The PDK used here is IHP SG13G2 with a modified .lib file: the timing, capacitance and power values were changed, while the .lef, .gds and wire RC files are unchanged. All results below are for the modified .lib, and differ from what the original PDK gives.

**src/rtl/button_reader.sv**
```systemverilog
// button_reader: debounced four-button reader with a one-entry event register; `BUTTON_READER_RELEASE_EVENTS_EN enables release events
module button_reader #(
  parameter int DEBOUNCE_BITS = 16
) (
  input  logic       clk,
  input  logic       NOTRESET,
  input  logic [3:0] BUTTONS,
  input  logic       EVENT_ACK,
  output logic [3:0] LEVEL,
  output logic       EVENT_VALID,
  output logic [1:0] EVENT_BUTTON,
  output logic       EVENT_RELEASE,
  output logic       OVERFLOW
);
  logic [3:0] s1, s2, db_edge, set, clr, pend;
  logic [DEBOUNCE_BITS-1:0] cnt [4];
  logic [DEBOUNCE_BITS-1:0] cnt_nx [4];
  logic [1:0] sel;
  logic load;
  // two-flop synchroniser per pin; s2 is the clean sampled level
  always_ff @(posedge clk or posedge NOTRESET)
    if (NOTRESET) {s2, s1} <= '0;
    else {s2, s1} <= {s1, BUTTONS};
  // a mismatch that survives a full counter run is a debounced edge; any agreement restarts the count
  always_comb begin
    cnt_nx = cnt;
    db_edge = '0;
    for (int i = 0; i < 4; i++) begin
      db_edge[i] = s2[i] != LEVEL[i] && &cnt[i];
      cnt_nx[i] = s2[i] == LEVEL[i] || db_edge[i] ? '0 : cnt[i] + DEBOUNCE_BITS'(1);
    end
  end
  // debounce counters and filtered levels; an edge always flips the level
  always_ff @(posedge clk or posedge NOTRESET)
    if (NOTRESET) begin
      cnt <= '{default: '0};
      LEVEL <= '0;
    end else begin
      cnt <= cnt_nx;
      LEVEL <= LEVEL ^ db_edge;
    end
`ifdef BUTTON_READER_RELEASE_EVENTS_EN
  assign set = db_edge;
`else
  assign set = db_edge & s2;
`endif
  assign load = (!EVENT_VALID || EVENT_ACK) && |pend;
  assign sel = pend[0] ? 2'd0 : pend[1] ? 2'd1 : pend[2] ? 2'd2 : 2'd3;
  assign clr = load ? 4'b0001 << sel : 4'b0000;
  // pending bits feed the event register lowest index first; a new edge on a still-pending button overflows
  always_ff @(posedge clk or posedge NOTRESET)
    if (NOTRESET) begin
      pend <= '0;
      EVENT_VALID <= 1'b0;
      EVENT_BUTTON <= '0;
      OVERFLOW <= 1'b0;
    end else begin
      pend <= (pend & ~clr) | set;
      OVERFLOW <= OVERFLOW || (|(set & pend & ~clr));
      if (load) begin
        EVENT_VALID <= 1'b1;
        EVENT_BUTTON <= sel;
      end else if (EVENT_ACK) EVENT_VALID <= 1'b0;
    end
`ifdef BUTTON_READER_RELEASE_EVENTS_EN
  logic [3:0] ptype;
  // edge type per pending button, newest edge wins; copied out on load
  always_ff @(posedge clk or posedge NOTRESET)
    if (NOTRESET) begin
      ptype <= '0;
      EVENT_RELEASE <= 1'b0;
    end else begin
      ptype <= (ptype & ~set) | (set & ~s2);
      if (load) EVENT_RELEASE <= ptype[sel];
    end
`else
  assign EVENT_RELEASE = 1'b0;
`endif
endmodule

```
**config.mk**
```make
export PLATFORM = ihp-sg13g2
export DESIGN_NAME = button_reader
export DESIGN_NICKNAME = d
export VERILOG_FILES = /design/src/rtl/button_reader.sv
export SDC_FILE = /design/constraint.sdc
export NUM_CORES = 1
export LEC_CHECK = 0
export ABC_AREA = 1
export BUFFER_PORTS_ARGS = -buffer_cell sg13g2_buf_1
export CAP_MARGIN = 5
export CORE_ASPECT_RATIO = 1.2
export CORE_UTILIZATION = 35
export CTS_BUF_LIST = sg13g2_buf_16
export DETAILED_ROUTE_END_ITERATION = 8
export GPL_TIMING_DRIVEN = 0
export LIB_FILES = /design/modified/sg13g2_stdcell_typ_1p20V_25C.lib
export MAX_ROUTING_LAYER = Metal4
export PLACE_DENSITY = 0.55
export SLEW_MARGIN = 15
export SYNTH_ARGS = -nofsm -noshare
export SYNTH_HDL_FRONTEND = slang
export SYNTH_SLANG_ARGS = --single-unit
export TNS_END_PERCENT = 30
```
**constraint.sdc**
```tcl
create_clock -name clk -period 8.15 [get_ports clk]
set_input_delay 0.4075 -clock clk [delete_from_list [all_inputs] [get_ports clk]]
set_output_delay 0.4075 -clock clk [all_outputs]
set_load 0.05 [all_outputs]
```
**ihp-sg13g2_excerpts/config.mk**
```make
# From ihp-sg13g2/config.mk (excerpt)
# The design's config.mk overrides what is set with ?=.
export DONT_USE_CELLS += \
sg13g2_lgcp_1 \
sg13g2_sighold \
sg13g2_slgcp_1 \
sg13g2_dfrbp_2
export IO_PLACER_V ?= Metal2
export IO_PLACER_H ?= Metal3
export MIN_ROUTING_LAYER    ?= Metal2
export MAX_ROUTING_LAYER    ?= Metal5
```
**ihp-sg13g2_excerpts/tech.lef**
```lef
# From ihp-sg13g2/lef/sg13g2_tech.lef (excerpt)
LAYER Metal1
  TYPE ROUTING ;
  DIRECTION HORIZONTAL ;
  PITCH 0.42 ;
  WIDTH 0.16 ;
END Metal1
LAYER Metal2
  TYPE ROUTING ;
  DIRECTION VERTICAL ;
  PITCH 0.48 ;
  WIDTH 0.20 ;
END Metal2
LAYER Metal3
  TYPE ROUTING ;
  DIRECTION HORIZONTAL ;
  PITCH 0.42 ;
  WIDTH 0.20 ;
END Metal3
LAYER Metal4
  TYPE ROUTING ;
  DIRECTION VERTICAL ;
  PITCH 0.48 ;
  WIDTH 0.20 ;
END Metal4
LAYER Metal5
  TYPE ROUTING ;
  DIRECTION HORIZONTAL ;
  PITCH 0.42 ;
  WIDTH 0.20 ;
END Metal5
# From ihp-sg13g2/lef/sg13g2_stdcell.lef (excerpt)
SITE CoreSite
  CLASS CORE ;
  SIZE 0.48 BY 3.78 ;
END CoreSite
```
**ihp-sg13g2_excerpts/setRC.tcl**
```tcl
# From ihp-sg13g2/setRC.tcl (excerpt)
# kohm/um and pF/um, for estimates until the routed wires are extracted.
set_layer_rc -layer Metal2 -resistance 2.53519E-03 -capacitance 1.69121E-04
set_layer_rc -layer Metal3 -resistance 1.54329E-03 -capacitance 1.82832E-04
set_layer_rc -layer Metal4 -resistance 6.31424E-04 -capacitance 1.66454E-04
set_layer_rc -layer Metal5 -resistance 6.84051E-04 -capacitance 8.57431E-05
set_wire_rc -signal -resistance 2.07259E-03 -capacitance 1.73072E-04
set_wire_rc -clock -resistance 2.48603E-03 -capacitance 1.44812E-04
```
**ihp-sg13g2_excerpts/modified/cells.lib**
```liberty
/* modified .lib (not the original values) */
/* An excerpt, not the whole library; the values are the modified ones that the flow read. It holds,
   for a selection of cell families, the type with the most instances after synthesis of the first
   run. It also covers part of the worst setup path after layout of the first run. Delay tables are
   given for some arcs of that path, cut to the rows and columns near its slews and loads. The other
   tables are samples, cut to their first index points. Everything else is left out. */
/* /design/modified/sg13g2_stdcell_typ_1p20V_25C.lib (modified) */
library (sg13g2_stdcell_typ_1p20V_25C) {
  delay_model : table_lookup;
  capacitive_load_unit (1,pf);
  leakage_power_unit : "1pW";
  time_unit : "1ns";
  voltage_unit : "1V";
  nom_voltage : 1.2;
  power_lut_template (POWER_7x7ds1) {
    variable_1 : input_transition_time;
    variable_2 : total_output_net_capacitance;
  }
  lu_table_template (TIMING_DELAY_7x7ds1) {
    variable_1 : input_net_transition;
    variable_2 : total_output_net_capacitance;
  }
  power_lut_template (passive_POWER_7x1ds1) {
    variable_1 : input_transition_time;
  }
  cell (sg13g2_a21oi_1) {
    area : 9.072;
    cell_leakage_power : 93.8711;
    pin (Y) {
      direction : "output";
      function : "!((A1*A2)+B1)";
      max_capacitance : 0.3;
      timing () {
        related_pin : "A1";
        timing_sense : negative_unate;
        timing_type : combinational;
        cell_rise (TIMING_DELAY_7x7ds1) {
          index_1 ("0.0186, 0.0966, 0.174");
          index_2 ("0.001, 0.0234, 0.039");
          values ( \
            "0.0666125, 0.253758, 0.381605", \
            "0.10316, 0.29985, 0.428299", \
            "0.123166, 0.338602, 0.468685" \
          );
        }
      }
    }
    pin (A1) {
      direction : "input";
      capacitance : 0.00322489;
    }
    pin (A2) {
      direction : "input";
      capacitance : 0.00326295;
    }
    pin (B1) {
      direction : "input";
      capacitance : 0.00307977;
    }
  }
  cell (sg13g2_and3_1) {
    area : 12.7008;
    cell_leakage_power : 111.463;
    pin (X) {
      direction : "output";
      function : "(A*B*C)";
      max_capacitance : 0.3;
    }
    pin (A) {
      direction : "input";
      capacitance : 0.00233286;
    }
    pin (B) {
      direction : "input";
      capacitance : 0.00231326;
    }
    pin (C) {
      direction : "input";
      capacitance : 0.00232068;
    }
  }
  cell (sg13g2_and3_2) {
    area : 12.7008;
    pin (X) {
      direction : "output";
      function : "(A*B*C)";
      max_capacitance : 0.6;
      timing () {
        related_pin : "B";
        timing_sense : positive_unate;
        timing_type : combinational;
        cell_rise (TIMING_DELAY_7x7ds1) {
          index_1 ("0.0186, 0.0966");
          index_2 ("0.001, 0.0468, 0.078");
          values ( \
            "0.12836, 0.222647, 0.27059", \
            "0.162799, 0.257507, 0.305696" \
          );
        }
      }
    }
    pin (A) {
      direction : "input";
      capacitance : 0.0023501;
    }
    pin (B) {
      direction : "input";
      capacitance : 0.00232204;
    }
    pin (C) {
      direction : "input";
      capacitance : 0.00232561;
    }
  }
  cell (sg13g2_buf_1) {
    area : 7.2576;
    cell_leakage_power : 55.1585;
    pin (X) {
      direction : "output";
      function : "A";
      max_capacitance : 0.3;
      timing () {
        related_pin : "A";
        timing_sense : positive_unate;
        timing_type : combinational;
        cell_rise (TIMING_DELAY_7x7ds1) {
          index_1 ("0.0186, 0.0966");
          index_2 ("0.039, 0.0648, 0.108");
          values ( \
            "0.204969, 0.297757, 0.45275", \
            "0.248809, 0.34145, 0.496681" \
          );
        }
      }
    }
    pin (A) {
      direction : "input";
      capacitance : 0.00289714;
    }
  }
  cell (sg13g2_dfrbpq_1) {
    area : 48.9888;
    cell_leakage_power : 336.941;
    pin (Q) {
      direction : "output";
      function : "IQ";
      max_capacitance : 0.3;
      timing () {
        related_pin : "CLK";
        timing_sense : non_unate;
        timing_type : rising_edge;
        cell_rise (TIMING_DELAY_7x7ds1) {
          index_1 ("0.0186, 0.0966");
          index_2 ("0.001, 0.0234");
          values ( \
            "0.237594, 0.336765", \
            "0.294702, 0.394747" \
          );
        }
      }
    }
    pin (CLK) {
      direction : "input";
      capacitance : 0.00301895;
      internal_power () {
        rise_power (passive_POWER_7x1ds1) {
          index_1 ("0.0186, 0.0966");
          values ( \
            "0.00872697, 0.0084218" \
          );
        }
      }
    }
    pin (D) {
      direction : "input";
      capacitance : 0.00154739;
    }
    pin (RESET_B) {
      direction : "input";
      capacitance : 0.00554446;
    }
    ff (IQ,IQN) {
      clear : "RESET_B'";
      clocked_on : "CLK";
      next_state : "D";
    }
  }
  cell (sg13g2_inv_1) {
    area : 5.4432;
    cell_leakage_power : 33.3917;
    pin (Y) {
      direction : "output";
      function : "!(A)";
      max_capacitance : 0.3;
      timing () {
        related_pin : "A";
        timing_sense : negative_unate;
        timing_type : combinational;
        cell_rise (TIMING_DELAY_7x7ds1) {
          index_1 ("0.174, 0.3294");
          index_2 ("0.001, 0.0234");
          values ( \
            "0.0722106, 0.235104", \
            "0.089717, 0.311107" \
          );
        }
      }
      internal_power () {
        related_pin : "A";
        rise_power (POWER_7x7ds1) {
          index_1 ("0.0186, 0.0966");
          index_2 ("0.001, 0.0234, 0.039");
          values ( \
            "0.00177649, 0.00228446, 0.00227748", \
            "0.00177597, 0.00200169, 0.00209139" \
          );
        }
      }
    }
    pin (A) {
      direction : "input";
      capacitance : 0.0031542;
    }
  }
  cell (sg13g2_mux2_2) {
    area : 19.9584;
    cell_leakage_power : 201.04;
    pin (X) {
      direction : "output";
      function : "(!S*A0)+(S*A1)";
      max_capacitance : 0.6;
      timing () {
        related_pin : "A0";
        timing_sense : positive_unate;
        timing_type : combinational;
        cell_rise (TIMING_DELAY_7x7ds1) {
          index_1 ("0.0186, 0.0966");
          index_2 ("0.001, 0.0468");
          values ( \
            "0.0900114, 0.167762", \
            "0.127689, 0.205887" \
          );
        }
      }
    }
    pin (A0) {
      direction : "input";
      capacitance : 0.00313245;
    }
    pin (A1) {
      direction : "input";
      capacitance : 0.00324906;
    }
    pin (S) {
      direction : "input";
      capacitance : 0.00569766;
    }
  }
  cell (sg13g2_nand2_1) {
    area : 7.2576;
    cell_leakage_power : 79.6207;
    pin (Y) {
      direction : "output";
      function : "!(A*B)";
      max_capacitance : 0.3;
    }
    pin (A) {
      direction : "input";
      capacitance : 0.00337654;
    }
    pin (B) {
      direction : "input";
      capacitance : 0.0034844;
    }
  }
  cell (sg13g2_nand3_1) {
    area : 9.072;
    pin (Y) {
      direction : "output";
      function : "!(A*B*C)";
      max_capacitance : 0.3;
      timing () {
        related_pin : "A";
        timing_sense : negative_unate;
        timing_type : combinational;
        cell_fall (TIMING_DELAY_7x7ds1) {
          index_1 ("0.0186, 0.0966, 0.174, 0.3294, 0.6408");
          index_2 ("0.001, 0.0234");
          values ( \
            "0.0720445, 0.295599", \
            "0.11385, 0.356013", \
            "0.140438, 0.41382", \
            "0.177359, 0.510379", \
            "0.230991, 0.65877" \
          );
        }
      }
    }
    pin (A) {
      direction : "input";
      capacitance : 0.00336933;
    }
    pin (B) {
      direction : "input";
      capacitance : 0.0035211;
    }
    pin (C) {
      direction : "input";
      capacitance : 0.00348563;
    }
  }
  cell (sg13g2_nor2_1) {
    area : 7.2576;
    cell_leakage_power : 60.5342;
    pin (Y) {
      direction : "output";
      function : "!(A+B)";
      max_capacitance : 0.3;
      internal_power () {
        related_pin : "B";
        rise_power (POWER_7x7ds1) {
          index_1 ("0.0186, 0.0966, 0.174");
          index_2 ("0.001, 0.0234, 0.039");
          values ( \
            "0.00272673, 0.00323673, 0.0032398", \
            "0.0026249, 0.00292754, 0.0029709", \
            "0.002813, 0.00290054, 0.00292378" \
          );
        }
      }
    }
    pin (A) {
      direction : "input";
      capacitance : 0.00276702;
    }
    pin (B) {
      direction : "input";
      capacitance : 0.00265634;
    }
  }
  cell (sg13g2_nor3_1) {
    area : 9.072;
    pin (Y) {
      direction : "output";
      function : "!(A+B+C)";
      max_capacitance : 0.3;
      timing () {
        related_pin : "C";
        timing_sense : negative_unate;
        timing_type : combinational;
        cell_fall (TIMING_DELAY_7x7ds1) {
          index_1 ("0.174, 0.3294");
          index_2 ("0.001, 0.0234");
          values ( \
            "0.0819401, 0.210688", \
            "0.103022, 0.280713" \
          );
        }
      }
    }
    pin (A) {
      direction : "input";
      capacitance : 0.00273999;
    }
    pin (B) {
      direction : "input";
      capacitance : 0.00275026;
    }
    pin (C) {
      direction : "input";
      capacitance : 0.00263787;
    }
  }
  cell (sg13g2_o21ai_1) {
    area : 9.072;
    cell_leakage_power : 89.9144;
    pin (Y) {
      direction : "output";
      function : "!((A1+A2)*B1)";
      max_capacitance : 0.3;
      timing () {
        related_pin : "A1";
        timing_sense : negative_unate;
        timing_type : combinational;
        cell_rise (TIMING_DELAY_7x7ds1) {
          index_1 ("0.0186, 0.0966, 0.174");
          index_2 ("0.001, 0.0234, 0.039");
          values ( \
            "0.0815466, 0.272825, 0.4038", \
            "0.116325, 0.312359, 0.44368", \
            "0.138938, 0.346193, 0.477995" \
          );
        }
      }
    }
    pin (A1) {
      direction : "input";
      capacitance : 0.00445045;
    }
    pin (A2) {
      direction : "input";
      capacitance : 0.00440959;
    }
    pin (B1) {
      direction : "input";
      capacitance : 0.00423671;
    }
  }
  cell (sg13g2_or2_1) {
    area : 9.072;
    cell_leakage_power : 79.2775;
    pin (X) {
      direction : "output";
      function : "(A+B)";
      max_capacitance : 0.3;
      timing () {
        related_pin : "A";
        timing_sense : positive_unate;
        timing_type : combinational;
        cell_rise (TIMING_DELAY_7x7ds1) {
          index_1 ("0.0186, 0.0966");
          index_2 ("0.001, 0.0234, 0.039");
          values ( \
            "0.0636944, 0.138245, 0.187325", \
            "0.105689, 0.180832, 0.229971" \
          );
        }
      }
    }
    pin (A) {
      direction : "input";
      capacitance : 0.00283906;
    }
    pin (B) {
      direction : "input";
      capacitance : 0.00264169;
    }
  }
  cell (sg13g2_tielo) {
    area : 7.2576;
    cell_leakage_power : 44.543;
    pin (L_LO) {
      direction : "output";
      function : "0";
    }
  }
  cell (sg13g2_xnor2_1) {
    area : 14.5152;
    cell_leakage_power : 151.918;
    pin (Y) {
      direction : "output";
      function : "!(A^B)";
      max_capacitance : 0.3;
      timing () {
        related_pin : "A";
        timing_sense : non_unate;
        timing_type : combinational;
        cell_rise (TIMING_DELAY_7x7ds1) {
          index_1 ("0.0186, 0.0966");
          index_2 ("0.001, 0.0234, 0.039");
          values ( \
            "0.0995449, 0.341139, 0.505715", \
            "0.149946, 0.400007, 0.565249" \
          );
        }
      }
    }
    pin (A) {
      direction : "input";
      capacitance : 0.00573423;
    }
    pin (B) {
      direction : "input";
      capacitance : 0.00519008;
    }
  }
}
```
The following results are with the modified .lib, not the original.
; ---- Yosys cells after proc, flatten, opt, wreduce, memory -nomap -nowiden
; Index checks and enable logic that the tools add are counted.
; Widths: inputs -> output; s select.
[word_totals]
inputBits = 7
reg_bits = 84
word_cells = 60
[classes]
n_mux = 10
add_sub_neg = 4
shifts = 1
bitwise = 7
eq_ne = 8
n_reduce_logical = 19
[ops]
columns = cell, n
row1 = $add 16x1->16 const B, 4
row2 = $mux 16, 4
row3 = $reduce_and 16->1, 4
row4 = $and 4x4->4, 4
row5 = $reduce_or 4->1, 2
row6 = $logic_or 1x1->1, 6
row7 = $logic_and 1x1->1, 5
row8 = $eq 1x1->1, 4
row9 = $mux 2, 2
row10 = $mux 4, 1
row11 = $ne 1x1->1, 4
row12 = $not 4->4, 1
row13 = $or 4x4->4, 1
row14 = $shl 1x2->4 const A, 1
row15 = $xor 4x4->4, 1
row16 = $mux 1, 3
row17 = $reduce_bool 2->1, 1
row18 = $logic_not 1->1, 1

; ---- Depth between registers and ports, before layout
; Gate-level depths: netlist of the first run.
[logic_depth]
ltp_word = 9
depth_mapped = 15

; ---- Worst setup path after synthesis of the first run
; OpenSTA, ideal clock, no wires.
[synth_path]
path_type = register to register
start = reg cnt[32] (netlist bit)
end = reg cnt[39] (netlist bit)
t_arrival_ps = 2390
path_buffers = 1
slack_ps = 5546
period_less_slack_ps = 2604
setup_time_ps = 215
path_stages_with_launch = 12
cell_sequence = dfrbpq_1 > and3_2 > nand3_1 > nor4_2 > nand3_1 > nor4_2 > nand3_1 > inv_1 > nand2_2 > nand2b_2 > buf_8 > nor3_1
[synth_lines]
columns = element, line
row1 = "start, declared", 16  ; logic [DEBOUNCE_BITS-1:0] cnt [4];
row2 = "start signal, assigned", 39  ; cnt <= cnt_nx;

; ---- Use of the excerpt's cells after synthesis of the first run
[synth_cell_usage]
columns = cell_type, n, total_area_um2
row1 = dfrbpq_1, 84, 4115.1
row2 = nor2_1, 70, 508.0
row3 = inv_1, 62, 337.5
row4 = nor3_1, 45, 408.2
row5 = nand2_1, 19, 137.9
row6 = nand3_1, 13, 117.9
row7 = a21oi_1, 8, 72.6
row8 = o21ai_1, 6, 54.4
row9 = xnor2_1, 4, 58.1
row10 = and3_1, 3, 38.1
row11 = or2_1, 2, 18.1
row12 = buf_1, 2, 14.5
row13 = mux2_2, 1, 20.0
row14 = and3_2, 1, 12.7
row15 = tielo, 1, 7.3
row16 = other types (17), 60, 772.9
row17 = total, 381, 6693.3

; ---- Slew, load and delay along the final worst setup path of the first run
; With extracted wires. A load is pins plus wire; the timer also models wire resistance, so a delay can differ from the table's value at that load.
[layout_launch]
path_type = register to register
launch_clock_arrival_ns = 0.3105
[layout_path_arcs]
columns = cell_type, arc, edge_in_out, wire_delay_in_ns, input_transition_ns, output_load_pF, arc_delay_ns, out_arrival_ns
row1 = dfrbpq_1, CLK->Q, rise->rise, 0.0000, 0.0344, 0.0134, 0.3043, 0.6148
row2 = and3_2, B->X, rise->rise, 0.0001, 0.0960, 0.0160, 0.1935, 0.8084
row3 = nand3_1, A->Y, rise->fall, 0.0002, 0.0607, 0.0177, 0.2685, 1.0770
row4 = nor4_2, D->Y, fall->rise, 0.0003, 0.2747, 0.0162, 0.3058, 1.3830
row5 = nand3_1, A->Y, rise->fall, 0.0002, 0.2934, 0.0194, 0.4313, 1.8146
row6 = nor4_2, D->Y, fall->rise, 0.0003, 0.3691, 0.0172, 0.3432, 2.1580
row7 = nand3_1, A->Y, rise->fall, 0.0002, 0.3201, 0.0104, 0.3134, 2.4717
row8 = inv_1, A->Y, fall->rise, 0.0001, 0.2553, 0.0104, 0.1628, 2.6345
row9 = nand2_2, A->Y, rise->fall, 0.0000, 0.1337, 0.0218, 0.1878, 2.8224
row10 = nand2b_2, B->Y, fall->rise, 0.0001, 0.1505, 0.0192, 0.1439, 2.9664
row11 = buf_8, A->X, rise->rise, 0.0001, 0.1148, 0.0220, 0.1391, 3.1056
row12 = buf_1, A->X, rise->rise, 0.0000, 0.0368, 0.0469, 0.2432, 3.3488
row13 = nor3_1, C->Y, rise->fall, 0.0010, 0.2526, 0.0039, 0.1125, 3.4624
[layout_capture]
t_arrival_ns = 3.4624
required_ns = 8.2492
slack_ns = 4.7867

The following results are with the modified .lib, not the original.
==> results of run 1 <==
Yosys cell counts, types with 2 or more instances:
master and count:
a21oi_1 8, nor2_2 2, and3_1 3, nor2_1 70
or2_1 2, nand2_1 19, nor4_1 11, a21o_1 2
o21ai_1 6, nor2b_1 2, nand2b_1 5, nor4_2 4
nor3_2 9, dfrbpq_1 84, buf_1 2, inv_1 62
nand2_2 8, nand3_1 13, xnor2_1 4, nor3_1 45
nor2b_2 8, and2_1 2
per-stage QoR:
stage / setup WS [ns] / cells / hold WS, ns
after floorplan: 4.93 / 381 / 0.284
final: 4.79 / 443 / 0.199
after global placement: 3.91 / 395 / 0.286
after CTS: 4.70 / 443 / 0.177
after global routing: 4.31 / 443 / 0.170
after detailed placement: 4.71 / 414 / 0.285
power breakdown:
group	switching (mW)	internal [mW]	total, mW
registers	0.00243	0.444	0.447
clock network	0.149	0.274	0.423
logic	0.0140	0.00634	0.0204
flip-flops by register name, indices dropped and copies added, names as in the netlist:
name	cells
LEVEL	4
EVENT_VALID	1
OVERFLOW	1
pend	4
s1	4
cnt	64
EVENT_BUTTON	2
s2	4
cell type report:
| cell class | instances | share of cell area, % |
|---|---|---|
| clock buffer | 17 | 9.93 |
| buffer | 5 | 0.794 |
| clock inverter | 12 | 0.841 |
| tie | 1 | 0.0934 |
| sequential | 84 | 53.0 |
| multi-input combinational | 228 | 27.9 |
| timing repair buffer | 33 | 3.08 |
| inverter | 63 | 4.44 |
logic make-up (layout without fill, tap and decap cells):
group | count (synthesis) | after routing | share of synthesized area, %
other | 1 | 1 | 0.108
and+or+nand+nor | 205 | 205 | 28.4
DFF | 84 | 84 | 61.5
AOI/OAI and AO/OA | 16 | 16 | 2.28
buffers and inverters | 68 | 130 | 6.07
xor gates and xnor gates | 5 | 5 | 1.08
muxes | 2 | 2 | 0.569
worst paths after layout:
kind / cells after the start / end / startpoint / slack [ns]
worst max-delay path: 12 / cnt[39]$_DFF_PP0_ / cnt[32]$_DFF_PP0_ / 4.79
worst min-delay path: 1 / s1[3]$_DFF_PP0_ / BUTTONS[3] / 0.20
worst max register to register: 12 / cnt[39]$_DFF_PP0_ / cnt[32]$_DFF_PP0_ / 4.79
worst min register to register: 0 / s2[0]$_DFF_PP0_ / s1[0]$_DFF_PP0_ / 0.30
max in group asynchronous: 5 / LEVEL[2]$_DFF_PP0_ / NOTRESET / 6.76
min in group asynchronous: 4 / cnt[9]$_DFF_PP0_ / NOTRESET / 0.80
routing by layer:
metal | GRT usage (%) | wire length [um] | vias to the layer above
Metal1 | - | - | 1405
Metal2 | 11.2 | 4910 | 1104
Metal3 | 6.95 | 3950 | 23
Metal4 | 0 | 115 | 0
Metal5 | - | 0 | -
cell usage in the layout (no fill, tap or decap), drive strengths merged:
cell type	synthesis	routed
or2	2	2
tielo	1	1
nand2	27	27
a21oi	8	8
nor2b	10	10
nand2b	6	6
nand3	13	13
dfrbpq	84	84
buf	5	55
nor2	72	72
nor3	54	54
mux2	2	2
a21o	2	2
inv	63	75
xor2	1	1
and2	2	2
and3	4	4
o21ai	6	6
xnor2	4	4
nor4	15	15
==> impl_metrics.ini, run 1 <==
[run_status]
status = finished with violations
violations = max-fanout violations

[sta]
tns_ns = 0
drv_fanout = 1
final-hold-violation-count = 0
fmax_ghz = 0.297
finalClockSkew_ns = 0.00962
fin_crit_ns = 3.36
slew_headroom_pct = 83.1
slew_violations = 0
worst_pin_slew_ns = 0.424
fin_crit_sh_pct = 41.3
rsz0062_at_grt = no
setup_violations = 0

[global_routing]
track_usage_pct = 6.14
grt_pass1_wl_um = 15100
grt_overflow_total = 0
antenna_found_initial = 0
grt_pass1_vias = 2640
grt_max_degree = 17

[setup_path]
worstSetupPathType = reg2reg
cp_max_fo = 8
worst_path_most_repeated_cell = nand3_1
path_buf_inv = 3
cp_top_family = simple AND/OR/NAND/NOR gates
cpPeakStageDelay_ns = 0.43
critPathLaunchType = flop
crit_path_top_delay_cell = nand3_1
arrival_ns = 3.46
cp.required_ns = 8.25
path_cells = and3_2 -> nand3_1 -> nor4_2 -> nand3_1 -> nor4_2 -> nand3_1 -> inv_1 -> nand2_2 -> nand2b_2 -> buf_8 -> buf_1 -> nor3_1
crit_path_end_kind = flop

[logic_synthesis]
synthesis.nets = 388
synth_area_per_cell_sq_um = 17.6
synth_top_area_cell = dfrbpq_1
synth_top_flop_cell = dfrbpq_1
ys_ff_latch = 84
synth_top_area_share_pct = 61.5
synth-seq-area-share_pct = 61.5
syn_area_sq_um = 6690
syn_inst = 381
ys_warn_count = 1
ys_top_cells_by_area = dfrbpq_1 61%, nor2_1 7.6%, nor3_1 6.1%
yosysUniqueCellTypes = 32

[pwr]
leakagePower_nw = 536
power_density_nw_per_um2 = 115
vdd.ir_drop.worst_mv = 1.66
power_uw = 891

[final_layout]
drive_above_1_share_pct = 12.4
fill_cells = 1125
area_growth_pct = 16.1
final_net_count = 440
multi_input_area_sq_um = 2160
design_area_sq_um = 7770
final_util_pct = 41.9
seqCellArea_sq_um = 4120
num_antenna_cells = 0

[clock_network]
cts_tree = done
cts_sinks = 84
cts-root-buf = buf_16
cts_buffer_depth = 2
cts_buffers = 17
post-cts-setup-buffer-count = 0
clk_pin_slew_ns = 0.03
clk_latency_ns = 0.32
cts_resized = 0
postCtsHoldBufs = 0
htreeDepth = 4

[detailed_routing]
routedWlPerCell_um = 20.3
drtIter0Drc = 88
drc = 0
avgViaCountPerCell = 5.72
num_vias = 2532
routed_wl_um = 8980
ant_nets = 0
first_pass_iters = 4

[placed_design]
io_buffers = 14
dp_hpwl_um = 6720
place_area_sq_um = 6930
gp_congestion = 0.589

[floorplanning]
rows = 39
core-area_sq_um = 18500
die_y_um = 186
die_area_sq_um = 30100
initial_core_util_pct = 36.1
die_w_um = 161
io_pins = 16
tap_cells = 0

[min_path]
min_path_type = in2reg

[job]
maxCapViolCount = 0
Power figures use the tool's default switching activity.
==> run 2, diff against run 1 <==
==> constraint.sdc (replaced) <==
create_clock -name clk -period 3.1 [get_ports clk]
set_input_delay 0.155 -clock clk [delete_from_list [all_inputs] [get_ports clk]]
set_output_delay 0.155 -clock clk [all_outputs]
set_load 0.05 [all_outputs]
The following results are with the modified .lib, not the original.
==> impl_metrics.ini, run 2 (same netlist as run 1, synthesis figures left out) <==
[global_routing]
antenna_found_initial = 0
track_usage_pct = 6.22
grt_pass1_vias = 2697
grt_overflow_total = 0
grt_max_degree = 17
grt_pass1_wl_um = 15400

[clock_network]
clk_pin_slew_ns = 0.04
cts-root-buf = buf_16
cts_buffer_depth = 2
cts_tree = done
cts_buffers = 17
clk_latency_ns = 0.32
htreeDepth = 4
cts_sinks = 84

[detailed_routing]
drtIter0Drc = 117
ant_nets = 0
avgViaCountPerCell = 5.60
routed_wl_um = 9520
drc = 0
num_vias = 2704
routedWlPerCell_um = 19.7
first_pass_iters = 4

[final_layout]
final_net_count = 480
multi_input_area_sq_um = 2210
num_antenna_cells = 0
fill_cells = 1100
seqCellArea_sq_um = 4120
fin_cells = 483
top_register = cnt
area_growth_pct = 22.3
largest_reg_flops = 64
final_util_pct = 44.2
final_common_cell = dfrbpq_1
drive_above_1_share_pct = 15.7
layout_common_cells = 81 x dfrbpq_1, 73 x inv_1, 68 x nor2_1, 62 x buf_1, 44 x nor3_1

[placed_design]
io_buffers = 14
dp_hpwl_um = 6720
dp.cells = 414
gp_congestion = 0.589

[sta]
fmax_ghz = 0.346
slew_headroom_pct = 83.8
finalClockSkew_ns = 0.00961
fin_crit_ns = 2.89
fin_crit_sh_pct = 93.3
final-hold-violation-count = 0
holdWs_ns = 0.286
setup_violations = 0
slew_violations = 0
worst_pin_slew_ns = 0.407
drv_fanout = 1
tns_ns = 0
rsz0062_at_grt = yes

[floorplanning]
die_y_um = 186
die_w_um = 161
tap_cells = 0
rows = 39
core-area_sq_um = 18500
initial_core_util_pct = 36.1
die_area_sq_um = 30100
io_pins = 16

[setup_path]
crit_path_top_delay_cell = dfrbpq_2
worst_path_most_repeated_cell = nand2_2
arrival_ns = 3.02
path_buf_inv = 3
cpPeakStageDelay_ns = 0.30
worstSetupPathType = reg2reg
cp.required_ns = 3.23
cp_top_family = simple AND/OR/NAND/NOR gates
critPathLaunchType = flop
cp_max_fo = 4
path_cells = nand2_2 -> nor2b_2 -> nand2_2 -> nor2_2 -> nand3_1 -> buf_2 -> nor4_2 -> nand2_2 -> nor2b_2 -> nand2_2 -> nor2b_2 -> nand2_2 -> nor2b_2 -> buf_8 -> nor2_2 -> inv_2 -> a21oi_2
crit_path_end_kind = flop

[job]
maxCapViolCount = 0

[pwr]
power_density_nw_per_um2 = 287
leakagePower_nw = 520
power_mw = 2.35
vdd.ir_drop.worst_mv = 8.13

[run_status]
status = finished with violations
violations = max-fanout violations

[min_path]
min_path_type = in2reg
==> run 2: what timing repair did <==
| item | CTS | global route |
|---|---|---|
| hold endpoints to repair | 4 | 0 |
| endpoints found under the setup margin | 31 | 42 |
| resized for setup | 3 | 19 |
| hold buffers | 4 | 0 |
| pin swaps | 8 | 24 |
| gates cloned | 0 | 0 |
| setup buffers | 11 | 27 |
==> run 2: power by group <==
| group | switching [mW] | internal [mW] |
|---|---|---|
| Clock | 0.394 | 0.720 |
| Sequential | 0.00640 | 1.17 |
| Combinational | 0.0379 | 0.0203 |
| Total | 0.439 | 1.91 |
==> run 2: area by class of cell <==
type / count / area share, %
plain buffers: 5 / 0.754
clock buffers: 17 / 9.42
clock inverters: 12 / 0.798
inverters: 63 / 4.23
multi-input cells: 228 / 27.0
flip-flops and latches: 84 / 50.3
tie cells: 1 / 0.0887
repair buffers: 73 / 7.42
==> run 2: path summary, 6_finish.rpt <==
check / from / to / slack (ns) / cells past startpoint
worst max-delay path: cnt[0]$_DFF_PP0_ / cnt[15]$_DFF_PP0_ / 0.21 / 17
worst min-delay path: EVENT_ACK / EVENT_VALID$_DFFE_PP0P_ / 0.29 / 4
worst max register to register: cnt[0]$_DFF_PP0_ / cnt[15]$_DFF_PP0_ / 0.21 / 17
worst min register to register: s1[0]$_DFF_PP0_ / s2[0]$_DFF_PP0_ / 0.30 / 0
max in group asynchronous: NOTRESET / pend[3]$_DFF_PP0_ / 1.96 / 5
min in group asynchronous: NOTRESET / cnt[9]$_DFF_PP0_ / 0.54 / 4
==> run 2: per-stage QoR <==
stage                     setup WS, ns  cell area, sq um
after detailed placement        -0.338              6930
after CTS                      -0.0403              7930
after global routing           -0.0867              8190
final                            0.206              8190
after global placement          -0.892              6790
after floorplan                  0.136              6690
==> run 2: per-layer routing <==
layer   vias to the layer above  routed length, um  part of all wire (%)  track usage [%]
Metal2                     1204               5320                    56             11.4
Metal5                        -                  0                     0                -
Metal3                       17               4110                    43             7.01
Metal1                     1483                  -                     -                -
Metal4                        0                 86                  0.90                0
==> run 2: tightest hold or removal path, delay by kind of cell <==
| kind | cells | cell delay (ns) |
|---|---|---|
| buffers and inverters | 2 | 0.15 |
| and+or+nand+nor | 2 | 0.21 |
==> run 3, diff against run 2 <==
==> constraint.sdc (replaced) <==
create_clock -name clk -period 3.1 [get_ports clk]
set_input_delay 0.31 -clock clk [delete_from_list [all_inputs] [get_ports clk]]
set_output_delay 0.31 -clock clk [all_outputs]
set_load 0.05 [all_outputs]
The following results are with the modified .lib, not the original.
==> impl_metrics.ini, run 3 (same netlist as run 1, synthesis figures left out) <==
[run_status]
status = finished with violations
violations = max-fanout violations

[setup_path]
worstSetupPathType = reg2reg
cp_max_fo = 4
critPathLaunchType = flop
arrival_ns = 3.05
crit_path_end_kind = flop
cp.required_ns = 3.21

[global_routing]
gr-usage-metal3_pct = 7.05
grt_overflow_total = 0
track_usage_pct = 6.53
antenna_found_initial = 0
grt_pass1_vias = 2738
grt_pass1_wl_um = 16000
grt_use_metal2_pct = 12.4
grt_max_degree = 17
busiest_layer = Metal2
metal4_usage_pct = 0

[final_layout]
final_common_cell = dfrbpq_1
final_net_count = 469
num_antenna_cells = 0
drive_above_1_share_pct = 15.3
top_register = cnt
largest_reg_flops = 64
area_growth_pct = 20.5
fin_cells = 472
layout_common_cells = 81 x dfrbpq_1, 72 x inv_1, 69 x nor2_1, 57 x buf_1, 44 x nor3_1

[job]
maxCapViolCount = 0

[floorplanning]
die_y_um = 186
io_pins = 16
die_w_um = 161
initial_core_util_pct = 36.1
die_area_sq_um = 30100
core-area_sq_um = 18500
tap_cells = 0
rows = 39

[pwr]
vdd.ir_drop.worst_mv = 4.22
leakagePower_nw = 521
power_density_nw_per_um2 = 291

[detailed_routing]
routed_wl_um = 9570
ant_nets = 0
drc = 0
num_vias = 2681
first_pass_iters = 4
avgViaCountPerCell = 5.68
routedWlPerCell_um = 20.3
drtIter0Drc = 143

[placed_design]
io_buffers = 14
dp_hpwl_um = 6770
dp.cells = 414
gp_congestion = 0.589

[sta]
setup_violations = 0
slew_headroom_pct = 84.1
worst_pin_slew_ns = 0.399
fin_crit_ns = 2.94
holdWs_ns = 0.0979
fmax_ghz = 0.340
slew_violations = 0
finalClockSkew_ns = 0.0175
fin_crit_sh_pct = 94.8
drv_fanout = 1
final-hold-violation-count = 0

[clock_network]
cts_sinks = 84
htreeDepth = 4
cts_tree = done
postCtsHoldBufs = 0
cts_buffer_depth = 2
cts_buffers = 17
clk_latency_ns = 0.32
cts-root-buf = buf_16
clk_pin_slew_ns = 0.03

[min_path]
min_path_type = in2reg
-- run 3: cell count changes in the layout (fill, tap and decap cells not counted), sizes merged --
cell,delta
buf,-7
dlygate4sd3,-4
-- run 3: layer usage --
metal	wire, um	up-vias	share of wire [%]
Metal2	5430	1192	57
Metal1	-	1469	-
Metal5	0	-	0
Metal4	74	0	0.77
Metal3	4070	20	43
-- run 3: worst paths after layout --
| path | slack [ns] | endpoint | cells after the start | from |
|---|---|---|---|---|
| min | 0.1 | s1[2]$_DFF_PP0_ | 1 | BUTTONS[2] |
| min in group asynchronous | 0.58 | cnt[9]$_DFF_PP0_ | 3 | NOTRESET |
| min reg2reg | 0.30 | s2[0]$_DFF_PP0_ | 0 | s1[0]$_DFF_PP0_ |
| max | 0.16 | cnt[8]$_DFF_PP0_ | 17 | cnt[1]$_DFF_PP0_ |
| max in group asynchronous | 1.73 | cnt[50]$_DFF_PP0_ | 5 | NOTRESET |
| max reg2reg | 0.16 | cnt[8]$_DFF_PP0_ | 17 | cnt[1]$_DFF_PP0_ |
-- run 3: report_power, final --
part	internal, mW	total [mW]	switching [mW]
Combinational	0.0186	0.0559	0.0372
Sequential	1.17	1.18	0.00663
Clock	0.720	1.11	0.391
Total	1.91	2.34	0.435
-- run 3: final cells by class --
class                   count  area (sq um)
plain buffers               5          70.8
clock buffers              17           771
clock inverters            12          65.3
fillers                  1120         10500
inverters                  63           348
multi-input cells         228          2190
flip-flops and latches     84          4120
tie cells                   1          7.26
repair buffers             62           497
-- run 3: what timing repair did --
| item | 4_1_cts | 5_1_grt |
|---|---|---|
| resized for setup | 6 | 13 |
| setup buffers | 4 | 25 |
| cloned | 0 | 0 |
| endpoints found under the hold margin | 0 | 0 |
| pin swaps | 5 | 17 |
| setup endpoints to repair | 33 | 46 |
-- run 3: metrics by stage --
stage / area, sq um / setup TNS [ns] / worst slack (ns) / util [%] / power [mW]
final: 8070 / 0 / 0.161 / 43.5 / 2.34
after floorplan: 6700 / 0 / 0.496 / - / 1.22
after global placement: 6800 / 0 / 0.000196 / 36.7 / 1.24
after CTS: 7820 / -0.0773 / -0.0427 / 42.2 / 2.37
after detailed placement: 6930 / -5.43 / -0.356 / 37.4 / 1.24
after global routing: 8070 / -1.40 / -0.125 / 43.5 / 2.42
-- run 3: critical path: stages (launching register included) --
cell and delay [ns]:
dfrbpq_1 0.30, nand2_2 0.13, nor2b_2 0.11, nand2_2 0.14
nor2_2 0.15, nand3_1 0.17, buf_2 0.16, nor4_2 0.18
buf_2 0.19, nand2_2 0.11, nor2b_2 0.15, nand2_2 0.14
nor2b_2 0.15, nand2_2 0.15, nor2b_2 0.16, buf_8 0.15
buf_1 0.13, nor4_1 0.09
